### config.mk
export PLATFORM = asap7
export DESIGN_NAME = pdp11_bus_switch
export DESIGN_NICKNAME = d
export VERILOG_FILES = /design/src/rtl/pdp11_bus_pkg.sv /design/src/rtl/pdp11_bus_decode.sv /design/src/rtl/pdp11_bus_switch.sv
export SDC_FILE = /design/constraint.sdc
export NUM_CORES = 1
export LEC_CHECK = 0
export BUFFER_PORTS_ARGS = -buffer_cell BUFx2_ASAP7_75t_R
export CAP_MARGIN = 0
export CELL_PAD_IN_SITES_DETAIL_PLACEMENT = 1
export CELL_PAD_IN_SITES_GLOBAL_PLACEMENT = 1
export CORE_MARGIN = 1.2
export CORE_UTILIZATION = 29
export CORNER = BC
export CTS_BUF_LIST = BUFx4_ASAP7_75t_R BUFx8_ASAP7_75t_R BUFx16f_ASAP7_75t_R
export CTS_CLUSTER_DIAMETER = 40
export DETAILED_ROUTE_END_ITERATION = 16
export PLACE_DENSITY_LB_ADDON = 0.05
export SLEW_MARGIN = 15
export SYNTH_ARGS = -nofsm -noshare
export SYNTH_HDL_FRONTEND = slang
export SYNTH_SLANG_ARGS = --single-unit
### constraint.sdc
# times in ps, capacitances in fF
create_clock -name clk -period 500 [get_ports clk]
set_clock_uncertainty 5 [all_clocks]
set_input_delay 75 -clock clk [delete_from_list [all_inputs] [get_ports clk]]
set_output_delay 75 -clock clk [all_outputs]
set_load 5 [all_outputs]
### src/rtl/pdp11_bus_pkg.sv
// Shared definitions for the PDP-11 bus switch: address map defaults,
// switch state encoding and the byte-lane replicate helper.
package pdp11_bus_pkg;

    localparam logic [21:0] RAM_TOP_DEF     = 22'o0760000;
    localparam logic [21:0] IOPAGE_BASE_DEF = 22'o17760000;

    typedef enum logic [2:0] {
        ST_IDLE = 3'd0,
        ST_RAM  = 3'd1,
        ST_IO   = 3'd2,
        ST_ACK  = 3'd3,
        ST_DMA  = 3'd4
    } bus_state_t;

    // Byte writes present the same byte on both lanes; the target picks the lane.
    function automatic logic [15:0] byte_rep(input logic [7:0] b);
        return {b, b};
    endfunction

endpackage

### src/rtl/pdp11_bus_decode.sv
// Combinational address decode of a 22-bit CPU address into RAM, I/O page
// or non-existent memory.
module pdp11_bus_decode
    import pdp11_bus_pkg::*;
#(
    parameter logic [21:0] RAM_TOP     = RAM_TOP_DEF,
    parameter logic [21:0] IOPAGE_BASE = IOPAGE_BASE_DEF
) (
    input  logic [21:0] addr,
    output logic        sel_ram,
    output logic        sel_io,
    output logic        sel_nxm
);

    always_comb begin
        sel_ram = (addr < RAM_TOP);
        sel_io  = !sel_ram && (addr >= IOPAGE_BASE);
        sel_nxm = !sel_ram && !sel_io;
    end

endmodule

### src/rtl/pdp11_bus_switch.sv
// Bus switch between CPU, RAM, the I/O page and one DMA master.
// Define BUS_DEBUG_EN to print each completed CPU and DMA cycle in simulation.
module pdp11_bus_switch
    import pdp11_bus_pkg::*;
#(
    parameter logic [21:0] RAM_TOP     = RAM_TOP_DEF,
    parameter logic [21:0] IOPAGE_BASE = IOPAGE_BASE_DEF
) (
    input  logic        clk,
    input  logic        reset,
    // CPU side: bus_rd/bus_wr are levels held until bus_ack; bus_ack stays
    // high until both drop, and the switch returns to idle the next cycle.
    input  logic [21:0] bus_addr,
    input  logic [15:0] bus_data_in,
    output logic [15:0] bus_data_out,
    input  logic        bus_rd,
    input  logic        bus_wr,
    input  logic        bus_byte_op,
    input  logic        bus_arbitrate,
    output logic        bus_ack,
    output logic        bus_error,
    output logic [21:0] ram_addr,
    output logic [15:0] ram_data_out,
    input  logic [15:0] ram_data_in,
    output logic        ram_rd,
    output logic        ram_wr,
    output logic        ram_byte_op,
    input  logic        ram_done,
    output logic [12:0] io_addr,
    output logic [15:0] io_data_out,
    input  logic [15:0] io_data_in,
    output logic        io_rd,
    output logic        io_wr,
    output logic        io_byte_op,
    input  logic        io_claim,
    input  logic        dma_req,
    output logic        dma_gnt,
    input  logic [21:0] dma_addr,
    input  logic [15:0] dma_data_in,
    input  logic        dma_rd,
    input  logic        dma_wr,
    output logic        dma_done,
    output bus_state_t  state_dbg
);

    bus_state_t  state, state_next;
    logic [15:0] data_q, data_d;
    logic        err_q, err_d;
    logic        sel_ram, sel_io, sel_nxm;
    logic        cpu_req;
    logic [15:0] wdata;

    pdp11_bus_decode #(
        .RAM_TOP     (RAM_TOP),
        .IOPAGE_BASE (IOPAGE_BASE)
    ) u_decode (
        .addr    (bus_addr),
        .sel_ram (sel_ram),
        .sel_io  (sel_io),
        .sel_nxm (sel_nxm)
    );

    assign cpu_req = bus_rd || bus_wr;
    assign wdata   = bus_byte_op ? byte_rep(bus_data_in[7:0]) : bus_data_in;

    always_comb begin
        state_next   = state;
        data_d       = data_q;
        err_d        = err_q;
        ram_addr     = '0;
        ram_data_out = '0;
        ram_rd       = 1'b0;
        ram_wr       = 1'b0;
        ram_byte_op  = 1'b0;
        io_addr      = '0;
        io_data_out  = '0;
        io_rd        = 1'b0;
        io_wr        = 1'b0;
        io_byte_op   = 1'b0;
        dma_done     = 1'b0;
        case (state)
            ST_IDLE: begin
                err_d = 1'b0;
                // DMA takes precedence over a simultaneous CPU request.
                if (dma_req && bus_arbitrate) begin
                    state_next = ST_DMA;
                end else if (cpu_req) begin
                    if (sel_ram) begin
                        state_next = ST_RAM;
                    end else if (sel_io) begin
                        state_next = ST_IO;
                    end else begin
                        state_next = ST_ACK;
                        err_d      = sel_nxm;
                    end
                end
            end
            ST_RAM: begin
                ram_addr     = bus_addr;
                ram_data_out = wdata;
                ram_rd       = bus_rd;
                ram_wr       = bus_wr;
                ram_byte_op  = bus_byte_op;
                if (ram_done) begin
                    data_d     = ram_data_in;
                    state_next = ST_ACK;
                end
            end
            ST_IO: begin
                io_addr     = bus_addr[12:0];
                io_data_out = wdata;
                io_rd       = bus_rd;
                io_wr       = bus_wr;
                io_byte_op  = bus_byte_op;
                if (io_claim) data_d = io_data_in;
                err_d      = !io_claim;
                state_next = ST_ACK;
            end
            ST_ACK: begin
                if (!cpu_req) state_next = ST_IDLE;
            end
            ST_DMA: begin
                ram_addr     = dma_addr;
                ram_data_out = dma_data_in;
                ram_rd       = dma_rd;
                ram_wr       = dma_wr;
                dma_done     = ram_done && (dma_rd || dma_wr);
                if (ram_done && dma_rd) data_d = ram_data_in;
                if (!dma_req) state_next = ST_IDLE;
            end
            default: state_next = ST_IDLE;
        endcase
    end

    always_ff @(posedge clk) begin
        if (reset) begin
            state  <= ST_IDLE;
            data_q <= '0;
            err_q  <= 1'b0;
        end else begin
            state  <= state_next;
            data_q <= data_d;
            err_q  <= err_d;
        end
    end

    assign bus_ack      = (state == ST_ACK);
    assign bus_error    = bus_ack && err_q;
    assign bus_data_out = data_q;
    assign dma_gnt      = (state == ST_DMA);
    assign state_dbg    = state;

`ifdef BUS_DEBUG_EN
    always_ff @(posedge clk) begin
        if (!reset && state != ST_ACK && state_next == ST_ACK)
            $display("bus: cpu %s addr=%o data=%o err=%0d",
                     bus_wr ? "wr" : "rd", bus_addr, bus_wr ? wdata : data_d, err_d);
        if (!reset && dma_done)
            $display("bus: dma %s addr=%o data=%o err=0",
                     dma_wr ? "wr" : "rd", dma_addr, dma_wr ? dma_data_in : ram_data_in);
    end
`else
`endif

endmodule

==> impl_metrics.ini, run 1 <==
[clock_network]
cts_made_buffers = 3
clock-sinks = 20
cts_tree = done
clk_pin_slew_worst_paths_ps = 19
cts.repair.resized = 0
cts-root-buf = BUFx4
clk_latency_ps = 40
cts_max_level = 1
cts_hold_buf = 0
postCtsSetupRepairBufs = 0
clock_path_buffers = 2

[worst_setup_path]
cp.arrival_ps = 321
cp-startpoint = state_dbg[2]
crit_type = flip-flop to primary output
required_ps = 420
reg2reg_slack_ps = 213
crit_chain = INVx8 -> AND3x1 -> OA211x2 -> BUFx2
r2r_end = state_dbg[0]
path_max_fanout = 42
rr_startpoint = state_dbg[1]
slowest_stage = DFFHQNx1
reg2reg_depth = 4
critPathCaptureType = primary output
slowest_delay_ps = 105
crit_path_end = dma_done
critical_path.startpoint_type = flip-flop

[grt]
grt_max_degree = 44
grt-ovfl-total = 0
grt_pass1_vias = 3606
grt.total_usage = 0.0985
grt_pass1_wl_um = 1920

[timing]
rsz0062_at_grt = no
slew_violations = 0
max_freq_mhz = 2500
fin_crit_sh = 0.801
worst_pin_slew_ps = 176
hold_viol = 0
hold_ws_ps = 45.7
setup_tns_ps = 0
slew_headroom = 0.450
final.min_clock_period_ps = 401
setup_viol_count_final = 0

[floorplan]
core_um2 = 97.6
fp.dieW_um = 12.5
fp-row-count = 36
die-area_um2 = 156
die_height_um = 12.5
start_util = 0.303
ioPinCount = 215

[yosys]
syn_inst = 262
yosys_warnings = 1
synth.cell_area_um2 = 29.6
synth_cell_types = 27
synth-seq-cells = 20
ys_seq_area_frac = 0.197
syn-mean-instance-area_um2 = 0.113
synth_top_area_cell = DFFHQNx1
syn_nets = 381
synthTopCellsByArea = DFFHQNx1, AO22x1, AND2x2
netlist.area_leader.share = 0.197

[route]
routed_wl_um = 1290
drt_iter0_markers = 62
route.vias.total = 3462
avgViaCountPerCell = 6.62
dr.pass1.iters = 3
antenna_left = 0
drc = 0
wire_per_inst_um = 2.47

[final_layout]
utilization = 0.463
final_cell_mix = BUFx2, AND2x2, AO22x1
regArea_um2 = 5.83
antennaDiodeCount = 0
final_common_cell = BUFx2
drive_gt1_frac = 0.639
nNetsFinal = 571
fillers = 770
multi_input_area_um2 = 20.1
area_growth_pct = 52.7

[status]
outcome = complete, no violations

[min_path]
hold_depth = 2
min_path_type = flip-flop to flip-flop

[place]
gp_congestion = 0.585
io_buffers = 214
hpwl_um = 1080

[run]
maxCapViolations = 0

[power_and_ir_drop]
powerDensity_mw_per_mm2 = 15400
p_leak_nw = 29.4
vdd_ir_drop_max_mv = 3.42
-- final cells by class --
class                   instances  share of cell area
well taps                      72              0.0465
repair buffers                214               0.345
inverters                      24              0.0268
clock buffers                   3             0.00678
flip-flops and latches         20               0.129
clock inverters                 1             0.00161
multi-input cells             189               0.444
-- synth_stat cells --
master / number
INVx1: 22
NAND2x1: 3
OR5x1: 1
INVx8: 1
AND5x2: 1
NOR3x2: 1
BUFx3: 2
OA21x2: 1
OR3x1: 1
AND5x1: 2
NOR2x1: 2
BUFx4f: 1
AO21x1: 24
AND2x2: 43
AND4x1: 21
OR4x1: 18
AND3x1: 6
OA211x2: 21
AOI21x1: 1
BUFx6f: 4
DFFHQNx1: 20
BUFx2: 22
OR2x2: 1
INVx5: 1
AO22x1: 40
AO32x1: 1
OAI21x1: 1
-- flip-flops by register name, summed over array words and instances, names as in the netlist --
name and cells:
err_q 1, bus_data_out 16, state_dbg 3
-- worst max-delay path, delay by kind of cell, from the launching register on --
family	cells	cell delay, ps
flops	1	105
simple gates	1	71
compound gates	1	60
buf+inv	2	37
-- where the power goes --
part           switching, mW  internal [mW]  leakage (nW)
clock network         0.0210         0.0155         0.277
registers             0.0272          0.105          3.24
logic                  0.297          0.231          25.9
-- metrics by stage --
step                instances  worst slack, ps  cell area, um2  total power [mW]
floorplan                 262              264            29.6             0.536
global placement          519              146            44.8             0.666
detailed placement        519              146            44.8             0.666
CTS                       523              101            45.2             0.702
global route              523             84.9            45.2             0.724
finish                    523             99.4            45.2             0.696
-- how the worst min path moves through the flow --
stage / startpoint / to / slack (ps)
after global placement: err_q / err_q / 46
final: err_q / err_q / 46
after CTS: err_q / err_q / 46
after detailed placement: err_q / err_q / 46
after floorplan: err_q / err_q / 44
after global routing: err_q / err_q / 48
-- metal layers --
| layer | GRT usage | vias to the layer above | share of wire | wire length [um] |
|---|---|---|---|---|
| M1 | - | 1359 | - | - |
| M2 | 0.180 | 1694 | 0.32 | 418 |
| M3 | 0.161 | 303 | 0.38 | 496 |
| M4 | 0.0897 | 106 | 0.19 | 241 |
| M5 | 0.0634 | 0 | 0.11 | 136 |
| M6 | 0 | 0 | 0 | 0 |
| M7 | 0 | - | 0 | 0 |
-- logic make-up after synthesis --
family          Yosys count  share of synthesized area
simple gates            100                      0.332
compound gates           89                      0.346
buf+inv                  53                      0.125
flops                    20                      0.197
Note: power is estimated with default switching activity, not from simulation.
==> run 2: changes to the inputs <==
--- a/config.mk
+++ b/config.mk
@@ -10,7 +10,7 @@
 export CELL_PAD_IN_SITES_DETAIL_PLACEMENT = 1
 export CELL_PAD_IN_SITES_GLOBAL_PLACEMENT = 1
 export CORE_MARGIN = 1.2
-export CORE_UTILIZATION = 29
+export CORE_UTILIZATION = 27
 export CORNER = BC
 export CTS_BUF_LIST = BUFx4_ASAP7_75t_R BUFx8_ASAP7_75t_R BUFx16f_ASAP7_75t_R
 export CTS_CLUSTER_DIAMETER = 40
==> constraint.sdc (replaced) <==
# times in ps, capacitances in fF
create_clock -name clk -period 380 [get_ports clk]
set_clock_uncertainty 5 [all_clocks]
set_input_delay 57 -clock clk [delete_from_list [all_inputs] [get_ports clk]]
set_output_delay 57 -clock clk [all_outputs]
set_load 5 [all_outputs]
==> run 2 against run 1 <==
Against the previous run: worst hold slack got worse by 14 ps; utilization down 3.5 points; routed wire length is 0.46% higher; global-route usage shrank 0.67 points; sequential power increased by 22%; non-clock buffer count up 5; critical path depth is the same; cell count grew 1.7%.
==> impl_metrics.ini, run 2 (synthesized netlist as in run 1, its figures left out) <==
[worst_setup_path]
path_max_fanout = 42
cp.arrival_ps = 287
slowest_stage = DFFHQNx1
cp_num_buf_inv = 2
crit_chain = INVx8 -> AND3x1 -> OA211x2 -> BUFx2
crit_type = flip-flop to primary output
critical_path.startpoint_type = flip-flop
crit_family = flip-flops
required_ps = 318
slowest_delay_ps = 74
critPathCaptureType = primary output

[timing]
fin_crit_sh = 0.918
slew_headroom = 0.465
slew_violations = 0
worst_pin_slew_ps = 171
setup_ws_ps = 31.3
hold_viol = 0
setup_tns_ps = 0
setup_viol_count_final = 0
max_freq_mhz = 2870
rsz0062_at_grt = no
final.min_clock_period_ps = 349

[power_and_ir_drop]
fin_total_pwr_uw = 919
p_leak_nw = 29.9
powerDensity_mw_per_mm2 = 20100
vdd_ir_drop_max_mv = 5.37

[place]
placed_area_um2 = 45.4
io_buffers = 214
gp_congestion = 0.580
pre_cts_ws_ps = 78.9
hpwl_um = 1090

[final_layout]
final_cell_mix = BUFx2, AND2x2, AO22x1
antennaDiodeCount = 0
largest_reg_flops = 16
drive_gt1_frac = 0.643
area_growth_pct = 54.6
final_common_cell = BUFx2
nNetsFinal = 576
utilization = 0.428
stdcell_area_um2 = 45.7

[clock_network]
clk_latency_ps = 40
cts_tree = done
cts_max_level = 1
cts.repair.resized = 0
cts_hold_buf = 0
postCtsSetupRepairBufs = 0
clk_pin_slew_worst_paths_ps = 20
clock_path_buffers = 2
clock-sinks = 20
cts-root-buf = BUFx4
cts_made_buffers = 3

[grt]
grt_pass1_vias = 3677
grt_max_degree = 44
grt_pass1_wl_um = 1920
grtUsagem4 = 0.0915
top_usage_layer = M2
use_m2 = 0.160
grt.total_usage = 0.0917
use_m3 = 0.158
grt-ovfl-total = 0

[route]
avgViaCountPerCell = 6.66
drt_iter0_markers = 65
route.vias.total = 3545
drc = 0
dr.pass1.iters = 3
wire_per_inst_um = 2.44
antenna_left = 0
routed_wl_um = 1300

[floorplan]
die_height_um = 12.9
ioPinCount = 215
fp.dieW_um = 12.9
die-area_um2 = 166
fp-row-count = 38
core_um2 = 107
start_util = 0.277

[run]
maxCapViolations = 0

[min_path]
min_path_type = input pin to flip-flop

[status]
outcome = complete, no violations
[run 2: changes by cell type in the layout (fill, tap and decap cells not counted), sizes merged]
cell and change:
BUF +5
[run 2: worst paths after layout]
path,endpoint,from,depth (start not counted),slack [ps]
setup / recovery,dma_done,state_dbg[2],4,31
hold / removal,state_dbg[2],bus_arbitrate,2,31
setup reg to reg,bus_data_out[14],state_dbg[2],4,116
hold reg to reg,err_q,err_q,2,45
[run 2: area by class of cell]
type	instances	area, um2
multi-input combinational	189	20.1
tap	76	2.22
sequential	20	5.83
clock buffer	3	0.306
fill	792	61.2
timing repair buffer	219	16.0
inverter	24	1.21
clock inverter	1	0.0729
[run 2: per-layer routing]
layer | share of wire | up-vias | wire length, um
M6 | 0 | 2 | 0
M1 | - | 1369 | -
M7 | 0 | - | 0
M3 | 0.40 | 308 | 517
M2 | 0.32 | 1767 | 417
M5 | 0.085 | 2 | 110
M4 | 0.19 | 97 | 253
[run 2: where the power goes]
group	leakage (nW)	internal, mW	total, mW	switching, mW
clock network	0.277	0.0205	0.0487	0.0282
registers	3.24	0.138	0.161	0.0230
logic	26.3	0.303	0.710	0.406
[run 2: stage by stage]
stage	instances	hold WS (ps)
floorplan	262	43.7
global placement	528	45.0
detailed placement	528	45.3
CTS	532	31.8
global route	532	31.0
finish	532	31.5
==> run 3: changes to the inputs <==
--- a/config.mk
+++ b/config.mk
@@ -10,7 +10,7 @@
 export CELL_PAD_IN_SITES_DETAIL_PLACEMENT = 1
 export CELL_PAD_IN_SITES_GLOBAL_PLACEMENT = 1
 export CORE_MARGIN = 1.2
-export CORE_UTILIZATION = 27
+export CORE_UTILIZATION = 24
 export CORNER = BC
 export CTS_BUF_LIST = BUFx4_ASAP7_75t_R BUFx8_ASAP7_75t_R BUFx16f_ASAP7_75t_R
 export CTS_CLUSTER_DIAMETER = 40
==> constraint.sdc (replaced) <==
# times in ps, capacitances in fF
create_clock -name clk -period 310 [get_ports clk]
set_clock_uncertainty 5 [all_clocks]
set_input_delay 46.5 -clock clk [delete_from_list [all_inputs] [get_ports clk]]
set_output_delay 46.5 -clock clk [all_outputs]
set_load 5 [all_outputs]
==> run 3 against run 2 <==
Against the previous run: setup slack lost 18 ps; critical path type unchanged; worst hold slack worse by 11 ps; combinational power up 23%; critical path depth unchanged; global-route usage decreased by 1.0 points; routed wire length fell by 0.85%; non-clock buffer count grew 3.
==> impl_metrics.ini, run 3 (synthesized netlist as in run 1, its figures left out) <==
[status]
outcome = complete, no violations

[place]
placed_area_um2 = 45.8
io_buffers = 214
hpwl_um = 1080
gp_congestion = 0.558

[floorplan]
start_util = 0.249
ioPinCount = 215
fp-row-count = 40
die_height_um = 13.5
fp.dieW_um = 13.5
core_um2 = 119
die-area_um2 = 182

[grt]
grt.total_usage = 0.0816
grt-ovfl-total = 0
grt_pass1_wl_um = 1900
grt_pass1_vias = 3619
grt_max_degree = 44

[min_path]
hold_depth = 2
hold-path-endpoint = state_dbg[2]
min_from = bus_arbitrate
min_path_type = input pin to flip-flop

[final_layout]
utilization = 0.389
antennaDiodeCount = 0
area_growth_pct = 56.4
largest_reg_flops = 16
nNetsFinal = 579
stdcell_area_um2 = 46.3
drive_gt1_frac = 0.645
final_common_cell = BUFx2
final_cell_mix = BUFx2, AND2x2, AO22x1

[clock_network]
clk_latency_ps = 40
clk_pin_slew_worst_paths_ps = 21
clock_path_buffers = 2
cts.repair.resized = 0
cts-root-buf = BUFx4
postCtsSetupRepairBufs = 0
clock-sinks = 20
cts_made_buffers = 3
cts_tree = done
cts_max_level = 1
cts_hold_buf = 0

[worst_setup_path]
crit_type = flip-flop to primary output
r2r_end = bus_data_out[3]
reg2reg_slack_ps = 68
critPathCaptureType = primary output
required_ps = 259
slowest_delay_ps = 78
cp-startpoint = state_dbg[0]
path_max_fanout = 42
rr_startpoint = state_dbg[0]
crit_chain = AND3x1 -> BUFx3 -> AO22x1 -> BUFx2
critical_path.startpoint_type = flip-flop
cp.arrival_ps = 245
slowest_stage = DFFHQNx1
reg2reg_depth = 4

[power_and_ir_drop]
fin_total_pwr_mw = 1.14
powerDensity_mw_per_mm2 = 24700
vdd_ir_drop_max_mv = 7.07
p_leak_nw = 30.3

[route]
avgViaCountPerCell = 6.51
drc = 0
wire_per_inst_um = 2.39
routed_wl_um = 1290
route.vias.total = 3510
drt_iter0_markers = 78
antenna_left = 0
dr.pass1.iters = 2

[timing]
slew_violations = 0
max_freq_mhz = 3370
final.min_clock_period_ps = 296
slew_headroom = 0.675
rsz0062_at_grt = no
setup_viol_count_final = 0
worst_pin_slew_ps = 104
fin_crit_sh = 0.956
hold_viol = 0
setup_tns_ps = 0

[run]
maxCapViolations = 0
==> run 3: cell types whose count changed in the layout (fill, tap and decap cells not counted) <==
cell    previous run  this run
INVx3              1         0
BUFx8              0         1
BUFx6f             0         1
BUFx3              5         7
==> run 3: worst max-delay path: cells and delay by family (launching register included) <==
kind / cells / cell delay (ps)
buffers and inverters: 2 / 47
DFF: 1 / 78
AOI/OAI and AO/OA: 1 / 30
and+or+nand+nor: 1 / 29
==> run 3: stage by stage <==
step / setup WS, ps / hold WS (ps) / cells
5_1_grt: 7.13 / 19.5 / 539
2_1_floorplan: 106 / 43.7 / 262
3_3_place_gp: 66.5 / 47.5 / 535
6_report: 13.7 / 20.4 / 539
4_1_cts: 21.4 / 21.2 / 539
3_5_place_dp: 65.7 / 45.8 / 535
==> run 3: worst max path at each step <==
| stage | endpoint |
|---|---|
| 2_1_floorplan | io_addr[0] |
| 3_3_place_gp | io_data_out[7] |
| 3_5_place_dp | bus_data_out[13] |
| 4_1_cts | dma_done |
| 5_1_grt | ram_addr[8] |
| 6_report | ram_addr[6] |
==> run 3: report_power, final <==
part,internal [mW],switching [mW]
Clock,0.0378,0.0326
Sequential,0.169,0.0319
Combinational,0.376,0.493
==> run 3: area by class of cell <==
class | instances | area (um2)
inverter | 24 | 1.21
clock buffer | 4 | 0.481
timing repair buffer | 222 | 16.4
sequential | 20 | 5.83
multi-input combinational | 189 | 20.1
fill | 837 | 72.7
tap | 80 | 2.33
==> run 3: metal layers <==
layer	GRT usage	wire length, um
M6	0	0
M4	0.0698	205
M3	0.140	499
M7	0	0
M5	0.0540	155
M2	0.145	428
